--- src/rtl/registru_fifo_param.sv ---
// registru_fifo_param: parameterised synchronous FIFO with valid/ready handshakes,
// sticky overflow/underflow flags and a synchronous flush.
// All outputs come straight from flops; out_data is pre-computed for the next cycle.
// Optional feature: define REGISTRU_HIGHWATER_EN to add the max_count peak-occupancy output.
module registru_fifo_param #(
    parameter int unsigned WIDTH = 57,
    parameter int unsigned DEPTH = 4
) (
    input  logic                     clk,
    input  logic                     clear_n,
    input  logic                     flush,
    input  logic [WIDTH-1:0]         in_data,
    input  logic                     in_valid,
    output logic                     in_ready,
    output logic [WIDTH-1:0]         out_data,
    output logic                     out_valid,
    input  logic                     out_ready,
    output logic [$clog2(DEPTH):0]   count,
    output logic                     ovf,
    output logic                     udf
`ifdef REGISTRU_HIGHWATER_EN
    ,
    output logic [$clog2(DEPTH):0]   max_count
`endif
);

    localparam int unsigned PTR_W = $clog2(DEPTH);
    localparam int unsigned CNT_W = PTR_W + 1;

    // Elaboration-time guard on the legal parameter ranges
    if (WIDTH < 1 || WIDTH > 128) begin : g_bad_width
        $error("registru_fifo_param: WIDTH must be 1..128");
    end
    if (DEPTH < 2 || DEPTH > 16 || (DEPTH & (DEPTH - 1)) != 0) begin : g_bad_depth
        $error("registru_fifo_param: DEPTH must be a power of two in 2..16");
    end

    logic [WIDTH-1:0] mem [DEPTH];
    logic [PTR_W-1:0] wr_ptr;
    logic [PTR_W-1:0] rd_ptr;

    logic             do_push;
    logic             do_pop;
    logic [PTR_W-1:0] wr_ptr_nxt;
    logic [PTR_W-1:0] rd_ptr_nxt;
    logic [CNT_W-1:0] count_nxt;
    logic             ovf_nxt;
    logic             udf_nxt;
    logic             in_ready_nxt;
    logic             out_valid_nxt;
    logic [WIDTH-1:0] out_data_nxt;
`ifdef REGISTRU_HIGHWATER_EN
    logic [CNT_W-1:0] max_count_nxt;
`endif

    // Next-state computation for pointers, occupancy, flags and the output word
    always_comb begin
        do_push       = 1'b0;
        do_pop        = 1'b0;
        wr_ptr_nxt    = wr_ptr;
        rd_ptr_nxt    = rd_ptr;
        count_nxt     = count;
        ovf_nxt       = ovf;
        udf_nxt       = udf;
        in_ready_nxt  = 1'b1;
        out_valid_nxt = 1'b0;
        out_data_nxt  = '0;
`ifdef REGISTRU_HIGHWATER_EN
        max_count_nxt = max_count;
`endif

        if (flush) begin
            // Flush discards any same-cycle transfer and clears the sticky flags
            wr_ptr_nxt = '0;
            rd_ptr_nxt = '0;
            count_nxt  = '0;
            ovf_nxt    = 1'b0;
            udf_nxt    = 1'b0;
`ifdef REGISTRU_HIGHWATER_EN
            max_count_nxt = '0;
`endif
        end else begin
            do_push = in_valid && in_ready;
            do_pop  = out_valid && out_ready;
            // A refused push when full flags overflow even if a pop frees space this cycle
            if (in_valid && !in_ready) begin
                ovf_nxt = 1'b1;
            end
            if (out_ready && !out_valid) begin
                udf_nxt = 1'b1;
            end
            if (do_push) begin
                wr_ptr_nxt = wr_ptr + PTR_W'(1);
            end
            if (do_pop) begin
                rd_ptr_nxt = rd_ptr + PTR_W'(1);
            end
            count_nxt = count + CNT_W'(do_push) - CNT_W'(do_pop);
`ifdef REGISTRU_HIGHWATER_EN
            if (count_nxt > max_count) begin
                max_count_nxt = count_nxt;
            end
`endif
        end

        in_ready_nxt  = (count_nxt < CNT_W'(DEPTH));
        out_valid_nxt = (count_nxt != '0);

        // Head word for next cycle: bypass the incoming word when it lands at the new head
        if (out_valid_nxt) begin
            if (do_push && (wr_ptr == rd_ptr_nxt)) begin
                out_data_nxt = in_data;
            end else begin
                out_data_nxt = mem[rd_ptr_nxt];
            end
        end
    end

    // Control and output registers with synchronous active-low reset
    always_ff @(posedge clk) begin
        if (!clear_n) begin
            wr_ptr    <= '0;
            rd_ptr    <= '0;
            count     <= '0;
            ovf       <= 1'b0;
            udf       <= 1'b0;
            in_ready  <= 1'b1;
            out_valid <= 1'b0;
            out_data  <= '0;
`ifdef REGISTRU_HIGHWATER_EN
            max_count <= '0;
`endif
        end else begin
            wr_ptr    <= wr_ptr_nxt;
            rd_ptr    <= rd_ptr_nxt;
            count     <= count_nxt;
            ovf       <= ovf_nxt;
            udf       <= udf_nxt;
            in_ready  <= in_ready_nxt;
            out_valid <= out_valid_nxt;
            out_data  <= out_data_nxt;
`ifdef REGISTRU_HIGHWATER_EN
            max_count <= max_count_nxt;
`endif
        end
    end

    // Storage array; contents are never reset, only the pointers are
    always_ff @(posedge clk) begin
        if (clear_n && do_push) begin
            mem[wr_ptr] <= in_data;
        end
    end

endmodule

--- config.mk ---
export PLATFORM = ihp-sg13g2
export DESIGN_NAME = registru_fifo_param
export DESIGN_NICKNAME = d
export VERILOG_FILES = /design/src/rtl/registru_fifo_param.sv
export SDC_FILE = /design/constraint.sdc
export NUM_CORES = 1
export LEC_CHECK = 0
export BUFFER_PORTS_ARGS = -buffer_cell sg13g2_buf_2
export CORE_ASPECT_RATIO = 1.5
export CORE_UTILIZATION = 45
export CTS_CLUSTER_SIZE = 6
export DETAILED_ROUTE_END_ITERATION = 16
export GPL_TIMING_DRIVEN = 1
export PLACE_DENSITY_LB_ADDON = 0.15
export SLEW_MARGIN = 20
export SYNTH_ARGS = -nofsm -noshare
export SYNTH_HDL_FRONTEND = slang
export SYNTH_SLANG_ARGS = --single-unit
--- constraint.sdc ---
create_clock -name clk -period 2 [get_ports clk]
set_input_delay 0.2 -clock clk [delete_from_list [all_inputs] [get_ports clk]]
set_output_delay 0.2 -clock clk [all_outputs]
set_load 0.005 [all_outputs]
; ---- Word-level counts from Yosys, hierarchy flattened
; Memories as Yosys holds them, arrays and structs flattened. A register that Yosys moved wholly into a read port is not among the register bits.
; Cells that the tools add are included.
[totals]
memories = 1
regBits = 11
ramBits = 228
out_inout_bits = 64
[classes]
reduce_logical = 11
add_sub_neg = 4
n_lt_le_gt_ge = 1
n_bitwise = 1
muxes = 6
[memory_table]
columns = name, words, width, read_ports, rd_clocked_by_memory_dff, wr, line_no
row1 = mem, 4, 57, 1, 1, 1, 38  ; logic [WIDTH-1:0] mem [DEPTH];
[ops]
columns = op, count
row1 = $logic_and A1 B1 Y1, 5
row2 = $add A2 B1 Y2 const B, 2
row3 = $mux W2, 2
row4 = $add A3 B1 Y3, 1
row5 = $logic_not A1 Y1, 3
row6 = $lt A3 B3 Y1 const B, 1
row7 = $mux W1, 3
row8 = $mux W3, 1
row9 = $reduce_bool A3 Y1, 1
row10 = $sub A3 B1 Y3, 1
row11 = $reduce_and A2 Y1, 1
row12 = $reduce_or A2 Y1, 1
row13 = $not A1 Y1, 1

; ---- Logic depth before layout (Yosys ltp)
; Gate-level depths: netlist (run 1).
[depth]
word_depth = 7
depth_mapped = 10
ltp_nobuf = 6

; ---- Least setup slack after synthesis (run 1)
; OpenSTA, ideal clock, no wires.
[synth_timing]
kind = flip-flop to flip-flop
from = register out_valid
to = register out_data[25] (read register of mem)
t_required_ns = 1.876
path_buffers = 4
synth_period_minus_slack_ns = 1.297
path_stages_with_launch = 11
setup_slack_ns = 0.703
arrival_time_ns = 1.173
path_cell_list = dfrbpq_1 and3_2 mux2_2 buf_8 xnor2_1 and3_1 buf_8 buf_16 buf_16 nand2_2 a21oi_2
[synth_via]
elab_chain_len = 6
word_cells_on_any_way = 8
classes_between = add/sub: 1 / mux: 3 / reduce/logical: 4
[synth_rtl]
columns = element, line_no
row1 = from (decl), 16  ; output logic out_valid,
row2 = from (signal assigned), 140  ; out_valid <= out_valid_nxt;
row3 = $logic_and A1 B1 Y1 (*), 84  ; do_pop = out_valid && out_ready;
row4 = $sub A3 B1 Y3, 98  ; count_nxt = count + CNT_W'(do_push) - CNT_W'(do_pop);
row5 = $mux W3, 72  ; if (flush) begin
row6 = $reduce_bool A3 Y1, 107  ; out_valid_nxt = (count_nxt != '0);
row7 = $reduce_and A2 Y1 (no line), -
row8 = $logic_not A1 Y1 (no line), -
row9 = to (decl), 15  ; output logic [WIDTH-1:0] out_data,
; Every way passes the cells marked *; elsewhere a longest branch is shown, timed or not.
; A chain may end at the register's enable or synchronous reset.

; ---- Worst setup path after layout (run 1)
[layout_timing]
from = register out_valid
to = register out_data[39] (read register of mem)
; Same word-level chain as after synthesis.

==> impl_metrics.yaml, run 1 <==
power_and_ir_drop:
  p_leak_nw: 1620
  power-per-cell-area_nw_per_um2: 559
  ir_drop_mv: 6.24
  power_mw: 16.8
timing:
  drv_fanout: 0
  max_freq_mhz: 593
  post-route-period-util_pct: 84.3
  worst_pin_slew_ps: 400
  min_period_ps: 1690
  holdWs_ps: 86.9
  fin_skew_ps: 6.65
  hold_viol_final: 0
  slew_headroom_pct: 84.0
  slew_violations: 0
  tns_ps: 0
  layout_setup_ws_ps: 314
  rsz0062_at_grt: "no"
  final-setup-viol-count: 0
final_layout:
  drive_above_1_share_pct: 20.3
  syn_to_final_growth_pct: 25.1
  finalNetCount: 1453
  n_antenna_cell: 0
  mostFrequentLayoutCells: "296 x dfrbpq_1, 296 x tiehi, 229 x mux2_1"
  multi_input_area_sq_um: 8490
  n_fill_cell: 2665
  final_cell_area_sq_um: 30100
  fin_util_pct: 57.1
  seqCellArea_sq_um: 14500
  fin_cells: 1396
detailed_routing:
  dr.pass1.iters: 5
  vias_per_cell: 5.32
  route.metal3.wl_um: 16400
  drtIter0Drc: 270
  drtAntennaViolNets: 0
  wl_per_cell_um: 28.3
  wl_um: 39400
  wl_metal2_um: 22700
  vias: 7426
  drc: 0
  dr_wl_metal4_um: 348
worst_setup_path:
  cp-start-kind: "flop"
  ff2ff_path_depth: 8
  end_kind: "flop"
  r2r_start: "out_valid$_SDFF_PN0_"
  critPathKind: "flop to flop"
  r2r_slack_ps: 310
  critPathMaxFanout: 8
  arrival_ps: 1830
  worstPathRequired_ps: 2140
  rr_endpoint: "out_data[39]$_SDFF_PN0_"
hold_path:
  whs_path_depth: 2
  hp-start: "clear_n"
  worstHoldPathType: "input pin to flop"
  min_to: "rd_ptr[0]$_SDFF_PN0_"
clocking:
  cts_resized: 0
  ctsHoldBuffers: 0
  htreeDepth: 3
  ctsLongestPathBuffers: 3
  path_clk_slew_ps: 20
  cts_num_sinks: 296
  cts_tree: "built"
  cts_buffers: 59
  clk_latency_ps: 270
  post-cts-setup-buffers: 0
  clockRootBuffer: "buf_16"
logic_synthesis:
  yosys-top-cells-area: "dfrbpq_1 60%, mux2_1 17%, mux4_1 9.0%"
  ys_seq_area_share_pct: 60.3
  synth_area_sq_um: 24000
  synth_top_area_cell: "dfrbpq_1"
  synthFlopType: "dfrbpq_1"
  avgSynthCellArea_sq_um: 27.5
  netlist_instances: 875
  yosys_warnings: 1
  yosysTopAreaCellShare_pct: 60.3
  yosysUniqueCellTypes: 31
  synth-seq-cells: 296
outcome:
  outcome: "finished clean"
placed_design:
  io_buffers: 125
  gp_congestion: 0.496
  place_ws_ps: 223
  dpl_cell_area_sq_um: 27100
  hpwl_um: 29600
  dp_cells: 1330
global_route:
  grt_pass1_vias: 8225
  grt_usage_pct: 7.36
  grt_max_degree: 9
  grt_overflow: 0
  antenna_found_initial: 0
  grt_pass1_wl_um: 60600
job:
  drv_cap: 0
die:
  dieArea_sq_um: 71200
  die_h_um: 318
  tapCellCount: 0
  initial_utilization_pct: 45.7
  fp.dieW_um: 224
  core-area_sq_um: 52600
  io_pins: 126
  rows: 74
==> layout make-up <==
class	instances	share of cell area [%]
Clock buffer	65	9.80
Sequential cell	296	48.2
Timing Repair Buffer	225	6.51
Multi-Input combinational cell	510	28.2
Tie cell	296	7.14
Clock inverter	1	0.0362
Inverter	3	0.0543
==> worst max-delay path by stage <==
| stage | start | endpoint | slack [ps] |
|---|---|---|---|
| final | out_valid$_SDFF_PN0_ | out_data[39]$_SDFF_PN0_ | 310 |
| after global routing | out_valid$_SDFF_PN0_ | out_data[44]$_SDFF_PN0_ | 170 |
| after CTS | out_valid$_SDFF_PN0_ | out_data[41]$_SDFF_PN0_ | 250 |
| after detailed placement | out_ready | out_data[39]$_SDFF_PN0_ | 220 |
| after global placement | out_ready | out_data[39]$_SDFF_PN0_ | 260 |
| after floorplan | out_valid$_SDFF_PN0_ | out_data[25]$_SDFF_PN0_ | 700 |
==> flip-flops by register name (all words and copies together), names as in the netlist <==
name       cells
out_data      57
wr_ptr         2
rd_ptr         2
out_valid      1
count          3
udf            1
ovf            1
mem          228
in_ready       1
==> power breakdown <==
part	internal, mW	switching [mW]
Sequential	8.87	0.204
Clock	4.71	1.97
Combinational	0.643	0.414
==> Yosys cell counts, drive strengths merged, types with 3 or more instances <==
cell,number
buf,65
mux4,57
mux2,230
and3,3
a21oi,60
dfrbpq,296
nor2b,3
inv,3
nand2b,4
xnor2,7
nand2,119
nor2,13
nand3,3
==> routing by layer <==
layer | vias up | share of wire (%) | global-route usage (%)
Metal3 | 34 | 42 | 11.0
Metal2 | 3213 | 58 | 19.3
Metal4 | 0 | 0.88 | 0
Metal1 | 4179 | - | -
Metal5 | - | 0 | 0
==> kinds of logic (layout without fill, tap and decap cells) <==
| family | count (synthesis) | in the layout | share of synthesized area, % |
|---|---|---|---|
| DFF | 296 | 296 | 60.3 |
| muxes | 287 | 287 | 26.4 |
| and+or+nand+nor | 151 | 151 | 5.31 |
| buffers and inverters | 68 | 294 | 4.33 |
| AOI/OAI and AO/OA | 63 | 63 | 3.06 |
| xor gates and xnor gates | 9 | 9 | 0.543 |
| other | 1 | 296 | 0.0302 |
==> critical path: stages, from the launching register on <==
cell and delay (ps):
dfrbpq_1 210, and3_2 170, mux2_2 260, xnor2_1 110, nand3_1 230, buf_1 220, buf_1 200, nand2_1 80
a21oi_2 60
No activity file was read; power rests on OpenSTA's default activity.
==> inputs of run 2 (changes only) <==
- clock period: 2 -> 1.58 ns (I/O delays scaled with it)
==> run 2 against run 1 <==
First-iteration DRC count up 7.4%. Worst hold slack worse by 24 ps. Design area rose by 0.61%. Critical endpoint is now out_data[2]$_SDFF_PN0_. Cell count rose by 0.36%. Sequential power rose by 27%. Sequential share of layout area decreased by 0.29 points. Register-to-register slack worse by 200 ps. Via count increased by 1.3%.
==> impl_metrics.yaml, run 2 (synthesis results as in run 1) <==
timing:
  fin_skew_ps: 8.11
  min_period_ps: 1470
  rsz0062_at_grt: "no"
  max_freq_mhz: 680
  drv_fanout: 0
  tns_ps: 0
  hold_viol_final: 0
  final-setup-viol-count: 0
  slew_headroom_pct: 86.4
  layout_setup_ws_ps: 109
  worst_pin_slew_ps: 341
  post-route-period-util_pct: 93.1
  slew_violations: 0
worst_setup_path:
  end_kind: "flop"
  rr_endpoint: "out_data[2]$_SDFF_PN0_"
  r2r_start: "out_valid$_SDFF_PN0_"
  critPathMaxFanout: 6
  r2r_slack_ps: 110
  ff2ff_path_depth: 8
  cp-start-kind: "flop"
  critPathKind: "flop to flop"
  worstPathRequired_ps: 1720
  arrival_ps: 1610
global_route:
  antenna_found_initial: 0
  grt_pass1_vias: 8436
  grt_max_degree: 9
  grt_usage_pct: 7.59
  grt_overflow: 0
  grt_pass1_wl_um: 62700
clocking:
  cts_num_sinks: 296
  cts_tree: "built"
  cts_buffers: 59
  post-cts-setup-buffers: 0
  path_clk_slew_ps: 20
  ctsLongestPathBuffers: 3
  ctsHoldBuffers: 0
  clockRootBuffer: "buf_16"
  clk_latency_ps: 280
  htreeDepth: 3
  cts_resized: 0
final_layout:
  fin_util_pct: 57.5
  top_regs: "mem x228, out_data x57, count x3"
  multi_input_area_sq_um: 8490
  mostFrequentLayoutCells: "296 x dfrbpq_1, 296 x tiehi, 229 x mux2_1"
  syn_to_final_growth_pct: 25.9
  regMostFlops: "mem"
  final_cell_area_sq_um: 30300
  n_antenna_cell: 0
  drive_above_1_share_pct: 22.1
  n_fill_cell: 2658
  largest_reg_flops: 228
  seqCellArea_sq_um: 14500
  finalNetCount: 1458
placed_design:
  io_buffers: 125
  dpl_cell_area_sq_um: 27300
  hpwl_um: 30200
  place_ws_ps: 91.8
  gp_congestion: 0.497
detailed_routing:
  dr.pass1.iters: 4
  dr_wl_metal4_um: 240
  drtAntennaViolNets: 0
  drc: 0
  route.metal3.wl_um: 16900
  vias_per_cell: 5.37
  drtIter0Drc: 290
  wl_um: 40500
  vias: 7519
  wl_metal2_um: 23400
  wl_per_cell_um: 28.9
die:
  rows: 74
  fp.dieW_um: 224
  core-area_sq_um: 52600
  initial_utilization_pct: 45.7
  io_pins: 126
  tapCellCount: 0
  die_h_um: 318
  dieArea_sq_um: 71200
job:
  drv_cap: 0
power_and_ir_drop:
  power_mw: 21.3
  p_leak_nw: 1610
  ir_drop_mv: 8.07
  power-per-cell-area_nw_per_um2: 705
hold_path:
  worstHoldPathType: "input pin to flop"
  min_to: "rd_ptr[0]$_SDFF_PN0_"
  whs_path_depth: 2
  hp-start: "clear_n"
outcome:
  outcome: "finished clean"
-- run 2: worst max-delay path by stage --
stage | from | end | slack, ps
floorplan | out_valid$_SDFF_PN0_ | out_data[25]$_SDFF_PN0_ | 280
global placement | out_ready | out_data[5]$_SDFF_PN0_ | 120
detailed placement | out_ready | out_data[5]$_SDFF_PN0_ | 90
CTS | out_valid$_SDFF_PN0_ | out_data[5]$_SDFF_PN0_ | 100
global route | out_valid$_SDFF_PN0_ | out_data[2]$_SDFF_PN0_ | 10
finish | out_valid$_SDFF_PN0_ | out_data[2]$_SDFF_PN0_ | 110
-- run 2: where the power goes --
group	switching [mW]	total, mW	internal [mW]
registers	0.262	11.5	11.2
logic	0.527	1.35	0.827
clock network	2.51	8.48	5.97
-- run 2: through the flow --
stage	instances	hold slack, ps
after global placement	1335	291
after CTS	1401	30.6
after floorplan	1170	245
final	1401	62.5
after detailed placement	1335	309
after global routing	1401	35.7
-- run 2: final cells by class --
cell class	instances	area share, %
clock buffers	65	9.75
clock inverters	1	0.0360
inverters	3	0.0540
multi-input cells	510	28.1
flip-flops and latches	296	47.9
tie cells	296	7.10
repair buffers	230	7.08
-- run 2: critical path, cell delays in order (launching register included) --
cell and delay [ps]:
dfrbpq_1 200, nand2_2 130, mux2_1 180, buf_2 120
buf_2 150, buf_2 170, mux4_1 260, nand2_1 50
a21oi_1 90
-- run 2: per-layer routing --
layer,global-route usage (%),share of wire (%)
Metal5,0,0
Metal4,0,0.59
Metal3,11.3,42
Metal2,20.0,58
==> inputs of run 3 (changes only) <==
- BUFFER_PORTS_ARGS: -buffer_cell sg13g2_buf_2 -> -buffer_cell sg13g2_buf_1
==> run 3 against run 2 <==
Highest routed layer is now Metal5. Core utilization down 0.42 points. Power decreased by 0.22%. Register-to-register slack better by 20 ps. Clock skew decreased by 1.4 ps. Clock power hardly changed. First-iteration DRC count up 21%. Critical endpoint is now out_data[43]$_SDFF_PN0_. Largest power group unchanged. Via count up 0.33%. Sequential share of layout area grew 0.35 points. Critical path type unchanged. Design area is 0.73% lower. Non-clock buffer count decreased by 7. Sequential cell count unchanged. Worst hold slack hardly changed.
==> impl_metrics.yaml, run 3 (synthesis results as in run 1) <==
worst_setup_path:
  end_kind: "flop"
  critPathKind: "flop to flop"
  arrival_ps: 1600
  cp-start-kind: "flop"
  critPathMaxFanout: 8
  worstPathRequired_ps: 1730
clocking:
  htreeDepth: 3
  path_clk_slew_ps: 20
  cts_num_sinks: 296
  cts_buffers: 59
  cts_tree: "built"
  clockRootBuffer: "buf_16"
  clk_latency_ps: 280
  ctsLongestPathBuffers: 3
global_route:
  grt_overflow: 0
  grt_max_degree: 9
  grt_usage_pct: 7.46
  antenna_found_initial: 0
  grt_pass1_vias: 8375
  grt_pass1_wl_um: 61600
detailed_routing:
  drtIter0Drc: 350
  drc: 0
  dr.pass1.iters: 4
  wl_um: 39700
  vias_per_cell: 5.41
  route.metal3.wl_um: 16400
  dr.max_layer_used: "Metal5"
  wl_per_cell_um: 28.5
  dr_wl_metal4_um: 149
  wl_metal2_um: 23200
  vias: 7544
  drtAntennaViolNets: 0
final_layout:
  n_antenna_cell: 0
  n_fill_cell: 2629
  syn_to_final_growth_pct: 24.9
  fin_util_pct: 57.1
  drive_above_1_share_pct: 14.0
  top_regs: "mem x228, out_data x57, count x3"
  mostFrequentLayoutCells: "296 x dfrbpq_1, 296 x tiehi, 229 x mux2_1"
  largest_reg_flops: 228
  regMostFlops: "mem"
  finalNetCount: 1451
timing:
  tns_ps: 0
  slew_violations: 0
  drv_fanout: 0
  slew_headroom_pct: 87.4
  holdWs_ps: 62.7
  worst_pin_slew_ps: 315
  post-route-period-util_pct: 91.9
  max_freq_mhz: 689
  layout_setup_ws_ps: 128
  fin_skew_ps: 6.72
  rsz0062_at_grt: "no"
  final-setup-viol-count: 0
  hold_viol_final: 0
  min_period_ps: 1450
die:
  io_pins: 126
  dieArea_sq_um: 71200
  initial_utilization_pct: 45.7
  core-area_sq_um: 52600
  fp.dieW_um: 224
  tapCellCount: 0
  rows: 74
  die_h_um: 318
power_and_ir_drop:
  switching_share_pct: 15.4
  ir_drop_mv: 10.1
  p_clk_share_pct: 39.7
  p_comb_share_pct: 6.3
  p_leak_nw: 1630
  p_int_mw: 18.0
  p_switching_mw: 3.29
  power-per-cell-area_nw_per_um2: 708
  seq_power_share_pct: 54.0
placed_design:
  io_buffers: 125
  hpwl_um: 29600
  gp_congestion: 0.494
  place_ws_ps: 26.7
hold_path:
  worstHoldPathType: "input pin to flop"
job:
  drv_cap: 0
outcome:
  outcome: "finished clean"
run 3: cell types whose count changed in the layout (fill, tap and decap cells not counted), sizes merged:
cell | previous run | this run
buf | 295 | 288
run 3: through the flow:
step | instances | area, sq um | total power [mW]
2_1_floorplan | 1170 | 26200 | 12.5
3_3_place_gp | 1326 | 27000 | 12.9
3_5_place_dp | 1326 | 27000 | 12.9
4_1_cts | 1392 | 30000 | 21.4
5_1_grt | 1394 | 30000 | 21.9
6_report | 1394 | 30000 | 21.3
run 3: power groups by stage:
stage / clock network [mW] / registers, mW / logic [mW]
after floorplan: 0 / 11.5 / 1.05
after global placement: 0 / 11.5 / 1.32
after detailed placement: 0 / 11.6 / 1.33
after CTS: 8.56 / 11.5 / 1.35
after global routing: 8.86 / 11.5 / 1.48
final: 8.46 / 11.5 / 1.34
run 3: worst paths after layout:
path | start | to | slack, ps | cells past startpoint
setup / recovery | out_valid$_SDFF_PN0_ | out_data[43]$_SDFF_PN0_ | 130 | 8
hold / removal | clear_n | rd_ptr[0]$_SDFF_PN0_ | 60 | 2
setup reg to reg | out_valid$_SDFF_PN0_ | out_data[43]$_SDFF_PN0_ | 130 | 8
hold reg to reg | udf$_SDFFE_PP0P_ | udf$_SDFFE_PP0P_ | 280 | 2
run 3: layout make-up:
cell class	count	area, sq um	area share (%)
sequential	296	14500	48.3
multi-input combinational	510	8490	28.3
clock buffer	65	2950	9.82
tie	296	2150	7.15
timing repair buffer	223	1920	6.40
inverter	3	16.3	0.0544
clock inverter	1	10.9	0.0362
run 3: timing repair:
action,CTS,global route
endpoints found under the setup margin,0,34
setup buffers,0,2
hold buffers,0,0
gates resized for setup,0,8
run 3: per-layer routing:
layer | up-vias | GRT usage (%)
Metal1 | 4178 | -
Metal2 | 3326 | 19.7
Metal3 | 38 | 11.1
Metal4 | 2 | 0
Metal5 | - | 0
run 3: worst max-delay path, cell delays in order, from the launching register on:
cell and delay [ps]:
dfrbpq_1 220, and3_2 170, mux2_2 230, xnor2_1 110
and3_2 190, buf_8 100, buf_2 160, nand2_2 80
a21oi_2 60
